===== src/rtl/evm_pkg.sv =====
`default_nettype none
// ============================================================================
// Module      : evm_pkg
// Description : Shared definitions for the vote tally and the winner
//               selector: poll FSM encoding, candidate count, tally widths
//               and the illegal ballot select code.
// Revision    : 1.0 - initial release
// ============================================================================
package evm_pkg;

    localparam int NUM_CAND = 3;
    localparam int CNT_W    = 4;
    localparam int SEL_W    = 2;
    localparam int TOTAL_W  = 6;

    localparam logic [CNT_W-1:0]   CNT_MAX     = 4'd15;
    localparam logic [TOTAL_W-1:0] TOTAL_MAX   = 6'd63;
    localparam logic [SEL_W-1:0]   SEL_ILLEGAL = 2'd3;

    typedef enum logic [1:0] {
        ST_IDLE   = 2'b00,
        ST_OPEN   = 2'b01,
        ST_ARMED  = 2'b10,
        ST_CLOSED = 2'b11
    } poll_state_e;

endpackage : evm_pkg
`default_nettype wire


===== src/rtl/sat_counter_4bit.sv =====
`default_nettype none
// ============================================================================
// Module      : sat_counter_4bit
// Description : One per-candidate tally. Counts up on inc, sticks at the
//               maximum value, clears synchronously on clr or rst.
// Revision    : 1.0 - initial release
// ============================================================================
module sat_counter_4bit
    import evm_pkg::*;
(
    input  logic             clk,
    input  logic             rst,
    input  logic             clr,
    input  logic             inc,
    output logic [CNT_W-1:0] count,
    output logic             at_max
);

    logic [CNT_W-1:0] count_q;
    logic [CNT_W-1:0] count_d;

    // Next count: clear wins, otherwise increment unless already full.
    always_comb begin
        count_d = count_q;
        if (clr) begin
            count_d = '0;
        end else if (inc && (count_q != CNT_MAX)) begin
            count_d = count_q + 4'd1;
        end
    end

    // Tally register with synchronous reset.
    always_ff @(posedge clk) begin
        if (rst) begin
            count_q <= '0;
        end else begin
            count_q <= count_d;
        end
    end

    assign count  = count_q;
    assign at_max = (count_q == CNT_MAX);

endmodule : sat_counter_4bit
`default_nettype wire


===== src/rtl/vote_tally.sv =====
`default_nettype none
// ============================================================================
// Module      : vote_tally
// Description : Poll controller and ballot tally. A voter authorization arms
//               exactly one ballot; legal ballots bump a saturating slot
//               counter and the saturating total, illegal selects are
//               rejected without consuming the authorization.
// Revision    : 1.0 - initial release
// ============================================================================
module vote_tally
    import evm_pkg::*;
#(
    parameter logic [CNT_W-1:0] CAND_ID0 = 4'd1,
    parameter logic [CNT_W-1:0] CAND_ID1 = 4'd2,
    parameter logic [CNT_W-1:0] CAND_ID2 = 4'd3
) (
    input  logic                             clk,
    input  logic                             rst,
    input  logic                             open_poll,
    input  logic                             close_poll,
    input  logic                             voter_auth,
    input  logic                             ballot_valid,
    input  logic [SEL_W-1:0]                 ballot_sel,
    output logic                             ballot_ready,
    output logic                             vote_ack,
    output logic                             vote_reject,
    output logic [NUM_CAND-1:0][CNT_W-1:0]   candidate_numbers,
    output logic [NUM_CAND-1:0][CNT_W-1:0]   vote_counts,
    output logic [TOTAL_W-1:0]               total_votes,
    output logic [1:0]                       poll_state,
    output logic                             results_valid,
    output logic                             sat_flag
);

    poll_state_e                     state_q, state_d;
    logic [TOTAL_W-1:0]              total_q, total_d;
    logic                            sat_q, sat_d;
    logic                            ack_q, ack_d;
    logic                            rej_q, rej_d;

    logic                            w_handshake;
    logic                            w_accept;
    logic                            w_reject;
    logic                            w_clear;
    logic [NUM_CAND-1:0]             w_inc;
    logic [NUM_CAND-1:0]             w_hit_max;
    logic [NUM_CAND-1:0]             w_at_max;
    logic [NUM_CAND-1:0][CNT_W-1:0]  w_count;

    // A ballot is only ever seen while armed; the select decides its fate.
    assign w_handshake = ballot_valid && (state_q == ST_ARMED);
    assign w_accept    = w_handshake && (ballot_sel != SEL_ILLEGAL);
    assign w_reject    = w_handshake && (ballot_sel == SEL_ILLEGAL);

    // Next-state logic; a fresh poll (from IDLE or CLOSED) clears the tallies.
    always_comb begin
        state_d = state_q;
        w_clear = 1'b0;
        case (state_q)
            ST_IDLE: begin
                if (open_poll) begin
                    state_d = ST_OPEN;
                    w_clear = 1'b1;
                end
            end
            ST_OPEN: begin
                if (close_poll) begin
                    state_d = ST_CLOSED;
                end else if (voter_auth) begin
                    state_d = ST_ARMED;
                end
            end
            ST_ARMED: begin
                if (close_poll) begin
                    state_d = ST_CLOSED;
                end else if (w_accept) begin
                    state_d = ST_OPEN;
                end
            end
            ST_CLOSED: begin
                if (open_poll) begin
                    state_d = ST_OPEN;
                    w_clear = 1'b1;
                end
            end
            default: begin
                state_d = ST_IDLE;
            end
        endcase
    end

    // One saturating counter per candidate slot.
    for (genvar i = 0; i < NUM_CAND; i++) begin : g_slot
        assign w_inc[i]     = w_accept && (ballot_sel == SEL_W'(i));
        // Flag saturation on the vote that lands on (or beyond) the maximum.
        assign w_hit_max[i] = w_inc[i] && (w_at_max[i] || (w_count[i] == (CNT_MAX - 4'd1)));

        sat_counter_4bit u_cnt (
            .clk    (clk),
            .rst    (rst),
            .clr    (w_clear),
            .inc    (w_inc[i]),
            .count  (w_count[i]),
            .at_max (w_at_max[i])
        );
    end

    // Total, sticky saturation flag and the one-cycle response pulses.
    always_comb begin
        total_d = total_q;
        sat_d   = sat_q | (|w_hit_max);
        ack_d   = w_accept;
        rej_d   = w_reject;
        if (w_clear) begin
            total_d = '0;
            sat_d   = 1'b0;
        end else if (w_accept && (total_q != TOTAL_MAX)) begin
            total_d = total_q + 6'd1;
        end
    end

    // Control and summary registers with synchronous reset.
    always_ff @(posedge clk) begin
        if (rst) begin
            state_q <= ST_IDLE;
            total_q <= '0;
            sat_q   <= 1'b0;
            ack_q   <= 1'b0;
            rej_q   <= 1'b0;
        end else begin
            state_q <= state_d;
            total_q <= total_d;
            sat_q   <= sat_d;
            ack_q   <= ack_d;
            rej_q   <= rej_d;
        end
    end

    assign ballot_ready      = (state_q == ST_ARMED);
    assign results_valid     = (state_q == ST_CLOSED);
    assign poll_state        = state_q;
    assign vote_ack          = ack_q;
    assign vote_reject       = rej_q;
    assign vote_counts       = w_count;
    assign total_votes       = total_q;
    assign sat_flag          = sat_q;
    assign candidate_numbers = {CAND_ID2, CAND_ID1, CAND_ID0};

endmodule : vote_tally
`default_nettype wire


===== config.mk =====
export PLATFORM = ihp-sg13g2
export DESIGN_NAME = vote_tally
export DESIGN_NICKNAME = d
export VERILOG_FILES = /design/src/rtl/evm_pkg.sv /design/src/rtl/sat_counter_4bit.sv /design/src/rtl/vote_tally.sv
export SDC_FILE = /design/constraint.sdc
export NUM_CORES = 1
export LEC_CHECK = 0
export BUFFER_PORTS_ARGS = -buffer_cell sg13g2_buf_2
export CAP_MARGIN = 20
export CORE_UTILIZATION = 38
export DETAILED_ROUTE_END_ITERATION = 10
export GPL_TIMING_DRIVEN = 0
export PLACE_DENSITY_LB_ADDON = 0.12
export SETUP_SLACK_MARGIN = 0.3
export SYNTH_ARGS = -nofsm -noshare
export SYNTH_HDL_FRONTEND = slang
export SYNTH_SLANG_ARGS = --single-unit

===== constraint.sdc =====
create_clock -name clk -period 0.9 [get_ports clk]
set_input_delay 0.18 -clock clk [delete_from_list [all_inputs] [get_ports clk]]
set_output_delay 0.18 -clock clk [all_outputs]
set_load 0.03 [all_outputs]

===== ihp-sg13g2_excerpts/config.mk =====
# Some lines of ihp-sg13g2/config.mk
# A value set with ?= is a default, which the design's own settings replace.
export DONT_USE_CELLS += \
sg13g2_lgcp_1 \
sg13g2_sighold \
sg13g2_slgcp_1 \
sg13g2_dfrbp_2
export IO_PLACER_V ?= Metal2
export IO_PLACER_H ?= Metal3
export CORE_MARGIN ?= 17.5
export PLACE_DENSITY ?= 0.65
export MIN_ROUTING_LAYER    ?= Metal2
export MAX_ROUTING_LAYER    ?= Metal5

===== ihp-sg13g2_excerpts/tech.lef =====
# Some lines of ihp-sg13g2/lef/sg13g2_tech.lef
LAYER Metal2
  TYPE ROUTING ;
  DIRECTION VERTICAL ;
  PITCH 0.48 ;
  WIDTH 0.20 ;
END Metal2
LAYER Metal3
  TYPE ROUTING ;
  DIRECTION HORIZONTAL ;
  PITCH 0.42 ;
  WIDTH 0.20 ;
END Metal3
LAYER Metal4
  TYPE ROUTING ;
  DIRECTION VERTICAL ;
  PITCH 0.48 ;
  WIDTH 0.20 ;
END Metal4
LAYER Metal5
  TYPE ROUTING ;
  DIRECTION HORIZONTAL ;
  PITCH 0.42 ;
  WIDTH 0.20 ;
END Metal5
# Some lines of ihp-sg13g2/lef/sg13g2_stdcell.lef
SITE CoreSite
  CLASS CORE ;
  SIZE 0.48 BY 3.78 ;
END CoreSite

===== ihp-sg13g2_excerpts/setRC.tcl =====
# Some lines of ihp-sg13g2/setRC.tcl
# kohm/um and pF/um, for estimates until the routed wires are extracted.
set_layer_rc -layer Metal2 -resistance 2.53519E-03 -capacitance 1.69121E-04
set_layer_rc -layer Metal3 -resistance 1.54329E-03 -capacitance 1.82832E-04
set_layer_rc -layer Metal4 -resistance 6.31424E-04 -capacitance 1.66454E-04
set_layer_rc -layer Metal5 -resistance 6.84051E-04 -capacitance 8.57431E-05
set_wire_rc -signal -resistance 2.07259E-03 -capacitance 1.73072E-04
set_wire_rc -clock -resistance 2.48603E-03 -capacitance 1.44812E-04

===== ihp-sg13g2_excerpts/cells.lib =====
/* Excerpt of the cell library that the flow read, with its values unchanged. It holds, for a
   selection of cell families, the type with the most instances after synthesis of the first run. It
   also covers part of the worst setup path after layout of the first run. Delay tables are given
   for some arcs of that path, cut to the rows and columns near its slews and loads. The other
   tables are samples, cut to their first index points. Other cells, attributes and tables are
   omitted. */
/* ihp-sg13g2/lib/sg13g2_stdcell_typ_1p20V_25C.lib */
library (sg13g2_stdcell_typ_1p20V_25C) {
  delay_model : table_lookup;
  capacitive_load_unit (1,pf);
  leakage_power_unit : "1pW";
  time_unit : "1ns";
  voltage_unit : "1V";
  input_threshold_pct_fall : 50;
  input_threshold_pct_rise : 50;
  nom_temperature : 25;
  nom_voltage : 1.2;
  output_threshold_pct_fall : 50;
  output_threshold_pct_rise : 50;
  slew_lower_threshold_pct_fall : 20;
  slew_lower_threshold_pct_rise : 20;
  slew_upper_threshold_pct_fall : 80;
  slew_upper_threshold_pct_rise : 80;
  operating_conditions (sg13g2_stdcell_typ_1p20V_25C) {
    process : 1;
    temperature : 25;
    voltage : 1.2;
  }
  lu_table_template (TIMING_DELAY_7x7ds1) {
    variable_1 : input_net_transition;
    variable_2 : total_output_net_capacitance;
  }
  power_lut_template (passive_POWER_7x1ds1) {
    variable_1 : input_transition_time;
  }
  cell (sg13g2_a21oi_1) {
    area : 9.072;
    cell_leakage_power : 114.477;
    pin (Y) {
      direction : "output";
      function : "!((A1*A2)+B1)";
    }
    pin (A1) {
      direction : "input";
      capacitance : 0.00301392;
    }
    pin (A2) {
      direction : "input";
      capacitance : 0.00304949;
    }
    pin (B1) {
      direction : "input";
      capacitance : 0.00287829;
    }
  }
  cell (sg13g2_and4_1) {
    area : 14.5152;
    pin (X) {
      direction : "output";
      function : "(A*B*C*D)";
      timing () {
        related_pin : "A";
        timing_sense : positive_unate;
        timing_type : combinational;
        cell_rise (TIMING_DELAY_7x7ds1) {
          index_1 ("0.0186, 0.0966");
          index_2 ("0.001, 0.0234");
          values ( \
            "0.113783, 0.19665", \
            "0.14386, 0.227413" \
          );
        }
      }
    }
    pin (A) {
      direction : "input";
      capacitance : 0.00236977;
    }
    pin (B) {
      direction : "input";
      capacitance : 0.00249579;
    }
    pin (C) {
      direction : "input";
      capacitance : 0.00249119;
    }
    pin (D) {
      direction : "input";
      capacitance : 0.00249915;
    }
  }
  cell (sg13g2_buf_1) {
    area : 7.2576;
    cell_leakage_power : 110.317;
    pin (X) {
      direction : "output";
      function : "A";
    }
    pin (A) {
      direction : "input";
      capacitance : 0.00226339;
    }
  }
  cell (sg13g2_buf_4) {
    area : 14.5152;
    pin (X) {
      direction : "output";
      function : "A";
      timing () {
        related_pin : "A";
        timing_sense : positive_unate;
        timing_type : combinational;
        cell_fall (TIMING_DELAY_7x7ds1) {
          index_1 ("0.0186, 0.0966");
          index_2 ("0.001, 0.0936");
          values ( \
            "0.0624446, 0.126646", \
            "0.0998451, 0.165055" \
          );
        }
      }
    }
    pin (A) {
      direction : "input";
      capacitance : 0.00370215;
    }
  }
  cell (sg13g2_dfrbpq_1) {
    area : 48.9888;
    cell_leakage_power : 510.516;
    pin (Q) {
      direction : "output";
      function : "IQ";
    }
    pin (CLK) {
      direction : "input";
      capacitance : 0.00276968;
      internal_power () {
        rise_power (passive_POWER_7x1ds1) {
          index_1 ("0.0186, 0.0966, 0.174");
          values ( \
            "0.0110468, 0.0106605, 0.0106869" \
          );
        }
      }
    }
    pin (D) {
      direction : "input";
      capacitance : 0.00141962;
    }
    pin (RESET_B) {
      direction : "input";
      capacitance : 0.00508666;
    }
    ff (IQ,IQN) {
      clear : "RESET_B'";
      clocked_on : "CLK";
      next_state : "D";
    }
  }
  cell (sg13g2_dfrbpq_2) {
    area : 50.8032;
    pin (Q) {
      direction : "output";
      function : "IQ";
      timing () {
        related_pin : "CLK";
        timing_sense : non_unate;
        timing_type : rising_edge;
        cell_fall (TIMING_DELAY_7x7ds1) {
          index_1 ("0.0186, 0.0966");
          index_2 ("0.001, 0.0468");
          values ( \
            "0.166796, 0.229169", \
            "0.204373, 0.266674" \
          );
        }
      }
    }
    pin (CLK) {
      direction : "input";
      capacitance : 0.00277906;
    }
    pin (D) {
      direction : "input";
      capacitance : 0.00142328;
    }
    pin (RESET_B) {
      direction : "input";
      capacitance : 0.00513072;
    }
    ff (IQ,IQN) {
      clear : "RESET_B'";
      clocked_on : "CLK";
      next_state : "D";
    }
  }
  cell (sg13g2_nand3_1) {
    area : 9.072;
    cell_leakage_power : 87.1848;
    pin (Y) {
      direction : "output";
      function : "!(A*B*C)";
    }
    pin (A) {
      direction : "input";
      capacitance : 0.00287977;
    }
    pin (B) {
      direction : "input";
      capacitance : 0.00300949;
    }
    pin (C) {
      direction : "input";
      capacitance : 0.00297917;
    }
  }
  cell (sg13g2_nand3b_1) {
    area : 12.7008;
    pin (Y) {
      direction : "output";
      function : "!(!A_N*B*C)";
      timing () {
        related_pin : "A_N";
        timing_sense : positive_unate;
        timing_type : combinational;
        cell_fall (TIMING_DELAY_7x7ds1) {
          index_1 ("0.0186, 0.0966, 0.174");
          index_2 ("0.001, 0.0234, 0.039");
          values ( \
            "0.0761481, 0.214057, 0.307378", \
            "0.107709, 0.245637, 0.339225", \
            "0.127132, 0.265134, 0.35891" \
          );
        }
      }
    }
    pin (A_N) {
      direction : "input";
      capacitance : 0.00222256;
    }
    pin (B) {
      direction : "input";
      capacitance : 0.00297309;
    }
    pin (C) {
      direction : "input";
      capacitance : 0.00298984;
    }
  }
  cell (sg13g2_nor3_1) {
    area : 9.072;
    cell_leakage_power : 95.0841;
    pin (Y) {
      direction : "output";
      function : "!(A+B+C)";
    }
    pin (A) {
      direction : "input";
      capacitance : 0.00301098;
    }
    pin (B) {
      direction : "input";
      capacitance : 0.00302226;
    }
    pin (C) {
      direction : "input";
      capacitance : 0.00289876;
    }
  }
  cell (sg13g2_nor4_2) {
    area : 21.7728;
    pin (Y) {
      direction : "output";
      function : "!(A+B+C+D)";
      timing () {
        related_pin : "B";
        timing_sense : negative_unate;
        timing_type : combinational;
        cell_rise (TIMING_DELAY_7x7ds1) {
          index_1 ("0.0186, 0.0966");
          index_2 ("0.001, 0.0468, 0.078");
          values ( \
            "0.106402, 0.381209, 0.565723", \
            "0.131772, 0.407908, 0.592791" \
          );
        }
      }
    }
    pin (A) {
      direction : "input";
      capacitance : 0.00575888;
    }
    pin (B) {
      direction : "input";
      capacitance : 0.00571716;
    }
    pin (C) {
      direction : "input";
      capacitance : 0.00567206;
    }
    pin (D) {
      direction : "input";
      capacitance : 0.00553397;
    }
  }
}

### Yosys cells after proc, flatten, opt, wreduce, memory -nomap -nowiden

Index checks and enable logic that the tools add are counted.

* register bits: 23
* latch bits: 0
* memory bits (writable): 0
* memory bits (read-only): 0
* input port bits: 8
* output and inout port bits: 37
* memories: 0

* add/subtract/negate cells: 4
* multipliers: 0
* divide/modulo/power cells: 0
* magnitude comparators: 0
* equal/unequal tests: 20
* shift operators: 0
* muxes and demuxes: 8
* bitwise operators: 1
* reductions and logical operators: 22

Operators with widths (number)
* $eq A4 B4 Y1 const B: 6
* $logic_and A1 B1 Y1: 13
* $add A4 B1 Y4 const B: 3
* $ne A4 B4 Y1 const B: 3
* $mux W2: 5
* $eq A2 B2 Y1 const B: 4
* $add A6 B1 Y6 const B: 1
* $ne A6 B6 Y1 const B: 1
* $pmux W2 S3: 1
* $eq A2 B1 Y1 const B: 2
* $logic_not A2 Y1: 2
* $reduce_or A2 Y1: 2
* $logic_or A1 B1 Y1: 3
* $ne A3 B2 Y1 const B: 1
* $ne A3 B3 Y1 const B: 1
* $reduce_and A3 Y1: 1
* $reduce_or A3 Y1: 1
* $mux W1: 2
* $ne A2 B1 Y1 const B: 1
* $ne A2 B2 Y1 const B: 1
* $or A1 B1 Y1: 1

### Longest topological paths before layout

Gate-level depths: netlist of the first run.

* depth after elaboration: 7
* mapped depth: 7
* depth with buffers taken out: 4

### Hierarchy

Synthesis of the first run repeated with hierarchy kept, for this count alone.

* cells, all modules: 159
* area total of the unflattened synthesis: 2393.2 um^2

By module, submodules not included
* vote_tally: instances 1, cells an instance 93, area an instance 1277.3 um^2, seq. area each 538.9 um^2
* sat_counter_4bit: instances 3, cells an instance 22, area an instance 372.0 um^2, seq. area each 196.0 um^2

### Worst setup path after synthesis of the first run

No wires, ideal clock.

* path type: register to register
* from: reg state_q[0], in the netlist poll_state[0]
* to: reg total_q[4], in the netlist total_votes[4]
* setup time: 126 ps
* arrival time: 938 ps
* data required time: 774 ps
* setup slack: -163 ps
* stages on the path, launching flop included: 7
* buffers on the path: 2
* cell sequence: dfrbpq_1 > buf_8 > nand3b_1 > buf_4 > nor3_2 > and4_1 > nor3_1

* word-level cells in the longest chain between the ends: 4
* elaborated cells on any way between the ends: 9
* those cells by class: 2 x eq/ne; 1 x mux; 6 x reduce/logical

RTL lines
* from (decl): line vote_tally.sv:35 `poll_state_e state_q, state_d;`
* from (signal assigned): line vote_tally.sv:131 `state_q <= state_d;`
* $eq A2 B2 Y1, or another cell as far along: line vote_tally.sv:59 `case (state_q)`
* $reduce_or A2 Y1 (no source line) / $logic_and A1 B1 Y1 (equally long branches)
* $mux W1 / $logic_and A1 B1 Y1 (equally long branches)
* $reduce_or A2 Y1 (no source line) / $logic_and A1 B1 Y1 (equally long branches)
* to (signal assigned): line vote_tally.sv:132 `total_q <= total_d;`
* to (decl): line vote_tally.sv:36 `logic [TOTAL_W-1:0] total_q, total_d;`

Parallel ways exist; a longest one is shown, timed or not.
A chain may end at the register's enable or synchronous reset.

### Final worst setup path of the first run

* from: reg state_q[0], in the netlist poll_state[0]
* to: reg g_slot[2].u_cnt.count_q[2]

* word-level cells in the longest chain between the ends: 5
* elaborated cells on any way between the ends: 10
* those cells by class: 2 x eq/ne; 1 x mux; 7 x reduce/logical

RTL lines
* parallel branches: the longest is 5 deep, another holds $eq A2 B2 Y1
* to (signal assigned): line sat_counter_4bit.sv:37 `count_q <= count_d;`
* to (decl): line sat_counter_4bit.sv:19 `logic [CNT_W-1:0] count_q;`

Parallel ways; which one is timed is not known.

### The excerpt's cells in the synthesized netlist of the first run

Cells by type
* dfrbpq_1: number 23, area 1126.7 um^2
* nor3_1: number 13, area 117.9 um^2
* buf_1: number 13, area 94.3 um^2
* a21oi_1: number 12, area 108.9 um^2
* nand3_1: number 8, area 72.6 um^2
* nand3b_1: number 3, area 38.1 um^2
* nor4_2: number 2, area 43.5 um^2
* and4_1: number 2, area 29.0 um^2
* buf_4: number 1, area 14.5 um^2
* other types (21): number 72, area 696.7 um^2
* all cells: number 149, area 2342.4 um^2

### Slew, load and delay along the final worst setup path of the first run

Loads are pin plus wire capacitance. Wire resistance can move a delay away from a plain table lookup.

* path type: register to register
* clock arrival at the launching flip-flop: 0.1918 ns

Arcs
* dfrbpq_2: pins CLK->Q, edges rise->fall, input wire delay 0.0000 ns, input slew 0.0440 ns, fanout 2, load 0.0126 pF, arc delay 0.1948 ns
* buf_8: pins A->X, edges fall->fall, input wire delay 0.0001 ns, input slew 0.0326 ns, fanout 2, load 0.0237 pF, arc delay 0.0776 ns
* buf_16: pins A->X, edges fall->fall, input wire delay 0.0004 ns, input slew 0.0245 ns, fanout 2, load 0.0078 pF, arc delay 0.0671 ns
* nand3b_1: pins A_N->Y, edges fall->fall, input wire delay 0.0001 ns, input slew 0.0177 ns, fanout 1, load 0.0044 pF, arc delay 0.0966 ns
* buf_4: pins A->X, edges fall->fall, input wire delay 0.0000 ns, input slew 0.0630 ns, fanout 4, load 0.0344 pF, arc delay 0.1068 ns
* buf_8: pins A->X, edges fall->fall, input wire delay 0.0005 ns, input slew 0.0407 ns, fanout 1, load 0.0086 pF, arc delay 0.0762 ns
* nor4_2: pins B->Y, edges fall->rise, input wire delay 0.0001 ns, input slew 0.0197 ns, fanout 1, load 0.0036 pF, arc delay 0.1223 ns
* buf_2: pins A->X, edges rise->rise, input wire delay 0.0000 ns, input slew 0.0957 ns, fanout 5, load 0.0260 pF, arc delay 0.1317 ns
* and4_1: pins A->X, edges rise->rise, input wire delay 0.0005 ns, input slew 0.0641 ns, fanout 1, load 0.0037 pF, arc delay 0.1414 ns
* nor3_1: pins C->Y, edges rise->fall, input wire delay 0.0000 ns, input slew 0.0412 ns, fanout 1, load 0.0021 pF, arc delay 0.0335 ns

* arrival time: 1.2417 ns
* data required time: 0.9857 ns
* setup slack: -0.2561 ns

==> flow_summary.json, run 1 <==
{
  "clock_latency_ns": 0.20,
  "grt_usage_pct": 5.95,
  "ctsRootBufferMaster": "buf_4",
  "cts_tree": "done",
  "startpoint": "poll_state[0]",
  "period_share_pct": 128,
  "status": "finished with violations",
  "cts_sinks": 23,
  "wl_metal4_um": 228,
  "power_density_mw_per_mm2": 539,
  "wl_per_cell_um": 21.3,
  "fin_area_sq_mm": 0.00413,
  "crit_end": "g_slot[2].u_cnt.count[2]",
  "rsz0062_at_grt": "true",
  "hold_viol": 0,
  "worstSetupPathType": "flip-flop to flip-flop",
  "top_layer_used": "Metal4",
  "slew_violations": 0,
  "hold_path_class": "primary input to flip-flop",
  "vias": 1309,
  "place_ws_ns": -0.430,
  "worst_slack_ns": -0.256,
  "total_leakage_power_nw": 155,
  "ios": 45,
  "required_ns": 0.99,
  "fin_cells": 266,
  "antenna_found_initial": 0,
  "power_mw": 2.23,
  "fin_skew_ns": 0.00419,
  "critPathArrivalTime_ns": 1.24,
  "r2r_slack_ns": -0.26,
  "slew_headroom_pct": 92.7,
  "place.gp.congestion": 0.503,
  "synth.distinct_cells": 30,
  "syn-mean-instance-area_sq_um": 15.7,
  "area_delta_synth_final_pct": 76.3,
  "metal2_length_um": 3390,
  "tns_ns": -5.05,
  "dpl-instance-area_sq_mm": 0.00292,
  "r2r_cells": 9,
  "setup_viol": 25,
  "final_layout_size_suffix_gt1_share_pct": 39.8,
  "r2r_start": "poll_state[0]",
  "wl_metal3_um": 2050,
  "vdd_drop_max_mv": 11.4,
  "yosysWarnings": 1,
  "taps": 0,
  "route.detailed.drc": 0,
  "grt_first_pass_wirelength_um": 8410,
  "hpwl_um": 3510,
  "die_h_um": 114,
  "syn_inst": 149,
  "via_per_inst": 4.92,
  "routed_wl_um": 5670,
  "fmax_ghz": 0.865,
  "diodes": 0,
  "whs_ns": 0.164,
  "drv_cap": 0,
  "ys.flop_type": "dfrbpq_1",
  "violations": "setup timing",
  "die_w_um": 114,
  "dieArea_sq_mm": 0.0129,
  "drt_first_iter_violations": 70,
  "grt_max_degree": 9,
  "clock_path_buffers": 2,
  "firstDrtPassIters": 4,
  "utilization_pct": 69.8,
  "coreArea_sq_mm": 0.00591,
  "synth_seq_cells": 23,
  "start_util_pct": 39.6,
  "htreeDepth": 2,
  "port_buffers": 32,
  "place_inst": 217,
  "drtAntennaViolNets": 0,
  "cts_buffers": 5,
  "row_count": 20,
  "drv_fanout": 0,
  "grt_pass1_vias": 1330,
  "synth_area_sq_mm": 0.00234,
  "cp_max_fo": 5,
  "grt_overflow": 0,
  "r2r_end": "g_slot[2].u_cnt.count[2]",
  "startpoint_type": "flip-flop",
  "clk_pin_slew_worst_paths_ns": 0.05,
  "finalCriticalPeriod_ns": 1.16,
  "worst_pin_slew_ns": 0.183,
  "seq_area_frac_synth_pct": 48.1,
  "nets": 273,
  "end_kind": "flip-flop"
}
[cell usage in the layout, fill, tap and decap left out, drive strengths merged]
master  count
buf       100
tiehi      27
dfrbpq     23
nor3       16
nor2       12
a21oi      12
inv         9
nand2       8
nand3       8
tielo       8
o21ai       7
and3        7
and2        6
nor4        4
nand3b      3
nor2b       3
or2         3
nand2b      2
a21o        2
and4        2
nand4       1
xnor2       1
mux2        1
a221oi      1
[timing repair]
item | CTS | global route
setup buffers | 29 | 12
hold buffers | 0 | 0
hold endpoints to repair | 0 | 0
endpoints found under the setup margin | 48 | 48
pin swaps | 19 | 23
gates resized for setup | 84 | 31
[flip-flops by register name, indices dropped and copies added (netlist names)]
signal              flops
g_slot.u_cnt.count     12
poll_state              2
sat_flag                1
total_votes             6
vote_ack                1
vote_reject             1
[area by class of cell]
| class | instances | area (sq um) |
|---|---|---|
| inverter | 8 | 43.5 |
| clock inverter | 1 | 5.44 |
| timing repair buffer | 76 | 1300 |
| fill | 266 | 1790 |
| multi-input combinational | 99 | 1110 |
| clock buffer | 7 | 87.1 |
| tie | 35 | 254 |
| buffer | 17 | 167 |
| sequential | 23 | 1160 |
[cell families (layout without fill, tap and decap cells)]
family	after synthesis	after routing	share of synthesized area, %
xor+xnor	1	1	0.620
compound gates	22	22	9.06
other cells	2	35	0.620
buf+inv	25	109	8.91
flops	23	23	48.1
mux	1	1	0.775
simple gates	75	75	31.9
[where the power goes]
| group | total (mW) | switching (mW) | internal [mW] |
|---|---|---|---|
| Sequential | 1.41 | 0.00618 | 1.40 |
| Combinational | 0.345 | 0.167 | 0.178 |
| Clock | 0.476 | 0.242 | 0.233 |
[synthesized netlist by cell type, types with 2 or more instances]
cell      instances  area share [%]
nor3_1           13             5.0
nor3_2            3             2.1
buf_8             2             2.0
a21o_1            2             1.1
nand3b_1          3             1.6
nor4_2            2             1.9
inv_1             8             1.9
dfrbpq_1         23              48
a21oi_1          12             4.6
and3_1            7             3.8
and2_1            6             2.3
nor4_1            2            0.93
nand3_1           8             3.1
or2_2             2            0.93
nor2b_1           3             1.2
nor2_1           12             3.7
buf_1            13             4.0
and4_1            2             1.2
nand2_1           8             2.5
o21ai_1           7             2.7
nand2b_1          2            0.77
[layer usage]
metal   up-vias  GRT usage [%]
Metal5        -              0
Metal3       26           8.36
Metal2      568           15.9
Metal1      715              -
Metal4        0          0.525
[how the worst min path moves through the flow]
stage	startpoint	slack, ns	cells past startpoint	endpoint
after floorplan	rst	0.24	1	poll_state[0]
after global placement	total_votes[3]	0.30	2	total_votes[3]
after detailed placement	total_votes[3]	0.30	2	total_votes[3]
after CTS	rst	0.15	2	vote_ack
after global routing	rst	0.16	2	vote_ack
final	rst	0.16	2	vote_ack
[worst max-delay path, cell delays in order, from the launching register on]
cell      delay, ns
dfrbpq_2       0.19
buf_8          0.08
buf_16         0.07
nand3b_1       0.10
buf_4          0.11
buf_8          0.08
nor4_2         0.12
buf_2          0.13
and4_1         0.14
nor3_1         0.03
Note: power is estimated with default switching activity, not from simulation.
==> inputs of run 2 (changes only) <==
--- a/config.mk
+++ b/config.mk
@@ -11,6 +11,7 @@
 export DETAILED_ROUTE_END_ITERATION = 10
 export GPL_TIMING_DRIVEN = 0
 export PLACE_DENSITY_LB_ADDON = 0.12
+export RECOVER_POWER = 50
 export SETUP_SLACK_MARGIN = 0.3
 export SYNTH_ARGS = -nofsm -noshare
 export SYNTH_HDL_FRONTEND = slang
==> flow_summary.json, run 2 (synthesis gave the netlist of run 1 again) <==
{
  "final_cell_mix": "buf_1 (42), buf_8 (30), tiehi (27)",
  "final_common_cell": "buf_1",
  "cts_tree": "done",
  "fmax_ghz": 0.865,
  "nets": 273,
  "whs_ns": 0.165,
  "worst_hold_path.num_cells": 2,
  "wl_metal3_um": 2060,
  "drt_first_iter_violations": 71,
  "n_fill_cell": 276,
  "via_per_inst": 4.88,
  "worst_slack_ns": -0.257,
  "required_ns": 0.99,
  "critPathArrivalTime_ns": 1.24,
  "hpwl_um": 3510,
  "wl_metal4_um": 223,
  "grt_first_pass_wirelength_um": 8410,
  "path_delay_family": "buffers and inverters",
  "place_ws_ns": -0.430,
  "ctsRootBufferMaster": "buf_4",
  "tns_ns": -5.04,
  "htreeDepth": 2,
  "firstDrtPassIters": 4,
  "regArea_sq_mm": 0.00115,
  "fin_skew_ns": 0.00428,
  "hold_path_class": "primary input to flip-flop",
  "metal2_length_um": 3390,
  "cp_slowest_stage_delay_ns": 0.19,
  "r2r_cells": 9,
  "setup_viol": 25,
  "critPathSlowestCell": "dfrbpq_2",
  "violations": "setup timing",
  "antenna_found_initial": 0,
  "total_leakage_power_nw": 154,
  "hp-start": "rst",
  "period_share_pct": 129,
  "final_layout_size_suffix_gt1_share_pct": 36.1,
  "diodes": 0,
  "area_delta_synth_final_pct": 74.3,
  "path_depth": 9,
  "drv_cap": 0,
  "row_count": 20,
  "grt_overflow": 0,
  "min_to": "vote_ack",
  "hold_viol": 0,
  "crit_path_frequent_cell": "buf_8",
  "rsz0062_at_grt": "true",
  "cp.buffers_inverters": 5,
  "clock_latency_ns": 0.20,
  "grt_pass1_vias": 1330,
  "grt_usage_pct": 5.95,
  "place.gp.congestion": 0.503,
  "cts_buffers": 5,
  "port_buffers": 32,
  "cp_max_fo": 5,
  "route.detailed.drc": 0,
  "worst_pin_slew_ns": 0.183,
  "start_util_pct": 39.6,
  "die_w_um": 114,
  "slew_headroom_pct": 92.7,
  "status": "finished with violations",
  "coreArea_sq_mm": 0.00591,
  "end_kind": "flip-flop",
  "drtAntennaViolNets": 0,
  "worstSetupPathType": "flip-flop to flip-flop",
  "dieArea_sq_mm": 0.0129,
  "ios": 45,
  "clock_path_buffers": 2,
  "r2r_start": "poll_state[0]",
  "multiInputGateArea_sq_mm": 0.00111,
  "r2r_slack_ns": -0.26,
  "power_mw": 2.22,
  "clk_pin_slew_worst_paths_ns": 0.05,
  "finalCriticalPeriod_ns": 1.16,
  "taps": 0,
  "r2r_end": "g_slot[2].u_cnt.count[2]",
  "utilization_pct": 69.0,
  "wl_per_cell_um": 21.3,
  "path_cells": "buf_8 -> buf_16 -> nand3b_1 -> buf_4 -> buf_8 -> nor4_2 -> buf_2 -> and4_1 -> nor3_1",
  "drv_fanout": 0,
  "largest_reg_flops": 12,
  "startpoint_type": "flip-flop",
  "routed_wl_um": 5670,
  "cts_sinks": 23,
  "power_density_mw_per_mm2": 544,
  "slew_violations": 0,
  "grt_max_degree": 9,
  "die_h_um": 114,
  "vdd_drop_max_mv": 3.84,
  "vias": 1299,
  "cts_hold_buffers": 0
}
## run 2: area by class of cell
cell class | count | share of cell area, %
Timing Repair Buffer | 76 | 31.1
Sequential cell | 23 | 28.1
Multi-Input combinational cell | 99 | 27.2
Tie cell | 35 | 6.22
Buffer | 17 | 4.09
Clock buffer | 7 | 2.13
Inverter | 8 | 1.07
Clock inverter | 1 | 0.133
## run 2: power by group
group	switching (mW)	internal, mW	total, mW
sequential	0.00597	1.40	1.40
clock	0.242	0.233	0.475
combinational	0.166	0.177	0.343
total	0.414	1.81	2.22
## run 2: how the worst max path moves through the flow
stage | start | endpoint
CTS | poll_state[0] | g_slot[2].u_cnt.count[2]
global placement | poll_state[0] | g_slot[2].u_cnt.count[2]
detailed placement | poll_state[0] | g_slot[1].u_cnt.count[2]
finish | poll_state[0] | g_slot[2].u_cnt.count[2]
floorplan | poll_state[0] | g_slot[2].u_cnt.count[2]
global route | poll_state[0] | g_slot[2].u_cnt.count[3]
## run 2: per-layer routing
metal	vias up	share of wire (%)	track usage, %
Metal1	714	-	-
Metal2	562	60	15.9
Metal3	23	36	8.36
Metal4	0	3.9	0.525
Metal5	-	0	0
## run 2: timing repair
item / in CTS / in global routing
pin swaps: 19 / 23
resized for setup: 84 / 31
setup buffers: 29 / 12
setup endpoints to repair: 48 / 48
## run 2: per-stage QoR
| stage | cell area (sq um) | std cells |
|---|---|---|
| after CTS | 3750 | 254 |
| after global placement | 2900 | 214 |
| after global routing | 4080 | 266 |
| after floorplan | 2610 | 182 |
| after detailed placement | 2920 | 217 |
| final | 4080 | 266 |
==> inputs of run 3 (changes only) <==
--- a/config.mk
+++ b/config.mk
@@ -7,7 +7,7 @@
 export LEC_CHECK = 0
 export BUFFER_PORTS_ARGS = -buffer_cell sg13g2_buf_2
 export CAP_MARGIN = 20
-export CORE_UTILIZATION = 38
+export CORE_UTILIZATION = 47
 export DETAILED_ROUTE_END_ITERATION = 10
 export GPL_TIMING_DRIVEN = 0
 export PLACE_DENSITY_LB_ADDON = 0.12
==> flow_summary.json, run 3 (synthesis gave the netlist of run 1 again) <==
{
  "largest_reg_flops": 12,
  "area_delta_synth_final_pct": 71.0,
  "cts_hold_buffers": 0,
  "worst_pin_slew_ns": 0.235,
  "status": "finished with violations",
  "path_delay_family": "buffers and inverters",
  "total_leakage_power_nw": 90.7,
  "slew_violations": 0,
  "ctsRootBufferMaster": "buf_4",
  "worst_hold_path.num_cells": 2,
  "path_cells": "buf_8 -> buf_16 -> nand3b_1 -> buf_4 -> buf_8 -> buf_16 -> buf_1 -> buf_8 -> nor2_2 -> o21ai_1 -> nand2_1",
  "end_kind": "flip-flop",
  "port_buffers": 32,
  "cp_max_fo": 7,
  "cp_slowest_stage_delay_ns": 0.20,
  "violations": "setup timing",
  "routed_wl_um": 6480,
  "fmax_ghz": 0.832,
  "dieArea_sq_mm": 0.0112,
  "clock_latency_ns": 0.19,
  "utilization_pct": 84.0,
  "slew_headroom_pct": 90.6,
  "drt_first_iter_violations": 99,
  "hold_path_class": "primary input to flip-flop",
  "grt_overflow": 0,
  "ios": 45,
  "final_common_cell": "buf_1",
  "setup_viol": 25,
  "worstSetupPathType": "flip-flop to flip-flop",
  "row_count": 18,
  "fin_cells": 270,
  "critPathArrivalTime_ns": 1.28,
  "wl_metal3_um": 2430,
  "place.gp.congestion": 0.529,
  "fin_skew_ns": 0.00369,
  "antenna_found_initial": 0,
  "die_h_um": 106,
  "wl_per_cell_um": 24.0,
  "wl_metal4_um": 257,
  "clock_path_buffers": 2,
  "via_per_inst": 5.40,
  "whs_ns": 0.182,
  "power_mw": 2.24,
  "rsz0062_at_grt": "true",
  "coreArea_sq_mm": 0.00477,
  "die_w_um": 106,
  "cts_sinks": 23,
  "drtAntennaViolNets": 0,
  "firstDrtPassIters": 4,
  "route.detailed.drc": 0,
  "diodes": 0,
  "cp.buffers_inverters": 7,
  "path_depth": 11,
  "nets": 277,
  "grt_pass1_vias": 1326,
  "r2r_cells": 11,
  "place_ws_ns": -0.425,
  "hpwl_um": 3420,
  "fin_area_sq_mm": 0.00401,
  "startpoint_type": "flip-flop",
  "grt_max_degree": 9,
  "worst_slack_ns": -0.303,
  "drv_cap": 0,
  "vias": 1459,
  "period_share_pct": 134,
  "drv_fanout": 0,
  "place_inst": 217,
  "metal2_length_um": 3800,
  "crit_path_frequent_cell": "buf_8",
  "final_layout_size_suffix_gt1_share_pct": 36.3,
  "grt_first_pass_wirelength_um": 8410,
  "tns_ns": -6.34,
  "cts_tree": "done",
  "htreeDepth": 2,
  "required_ns": 0.98,
  "finalCriticalPeriod_ns": 1.20,
  "taps": 0,
  "power_density_mw_per_mm2": 560,
  "start_util_pct": 49.1,
  "clk_pin_slew_worst_paths_ns": 0.05,
  "final_cell_mix": "buf_1 (50), buf_8 (28), tiehi (27)",
  "dpl-instance-area_sq_mm": 0.00292,
  "critPathSlowestCell": "dfrbpq_2",
  "hold_viol": 0,
  "grt_usage_pct": 6.85,
  "vdd_drop_max_mv": 5.25,
  "cts_buffers": 5
}
run 3: cell types whose count changed in the layout (fill, tap and decap cells not counted), moves of 3 or more:
| cell | before | now |
|---|---|---|
| dfrbpq_2 | 12 | 21 |
| buf_1 | 42 | 50 |
| nor3_1 | 4 | 7 |
| nor3_2 | 12 | 9 |
| dfrbpq_1 | 11 | 2 |
run 3: path summary, 6_finish.rpt:
path | startpoint | end | slack [ns]
worst max register to register | poll_state[0] | sat_flag | -0.30
worst max-delay path | poll_state[0] | sat_flag | -0.30
worst min register to register | g_slot[2].u_cnt.count[3] | g_slot[2].u_cnt.count[3] | 0.34
worst min-delay path | rst | vote_ack | 0.18
run 3: metal layers:
layer,GRT usage (%),up-vias,part of all wire (%)
Metal5,0,-,0
Metal4,0,0,4.0
Metal3,9.70,51,37
Metal2,18.9,681,59
Metal1,-,727,-
run 3: area by class of cell:
class / instances / area [sq um]
multi-input cells: 99 / 1090
flip-flops and latches: 23 / 1160
clock inverters: 1 / 5.44
tie cells: 35 / 254
plain buffers: 17 / 181
fillers: 163 / 762
clock buffers: 7 / 87.1
inverters: 8 / 43.5
repair buffers: 80 / 1180
run 3: where the power goes:
group / internal (mW) / switching, mW
combinational: 0.181 / 0.179
clock: 0.234 / 0.242
sequential: 1.40 / 0.00752
total: 1.81 / 0.429
run 3: timing repair:
action / in CTS / in global routing
pin swaps: 18 / 14
setup endpoints to repair: 48 / 48
setup buffers: 30 / 15
resized for setup: 81 / 19
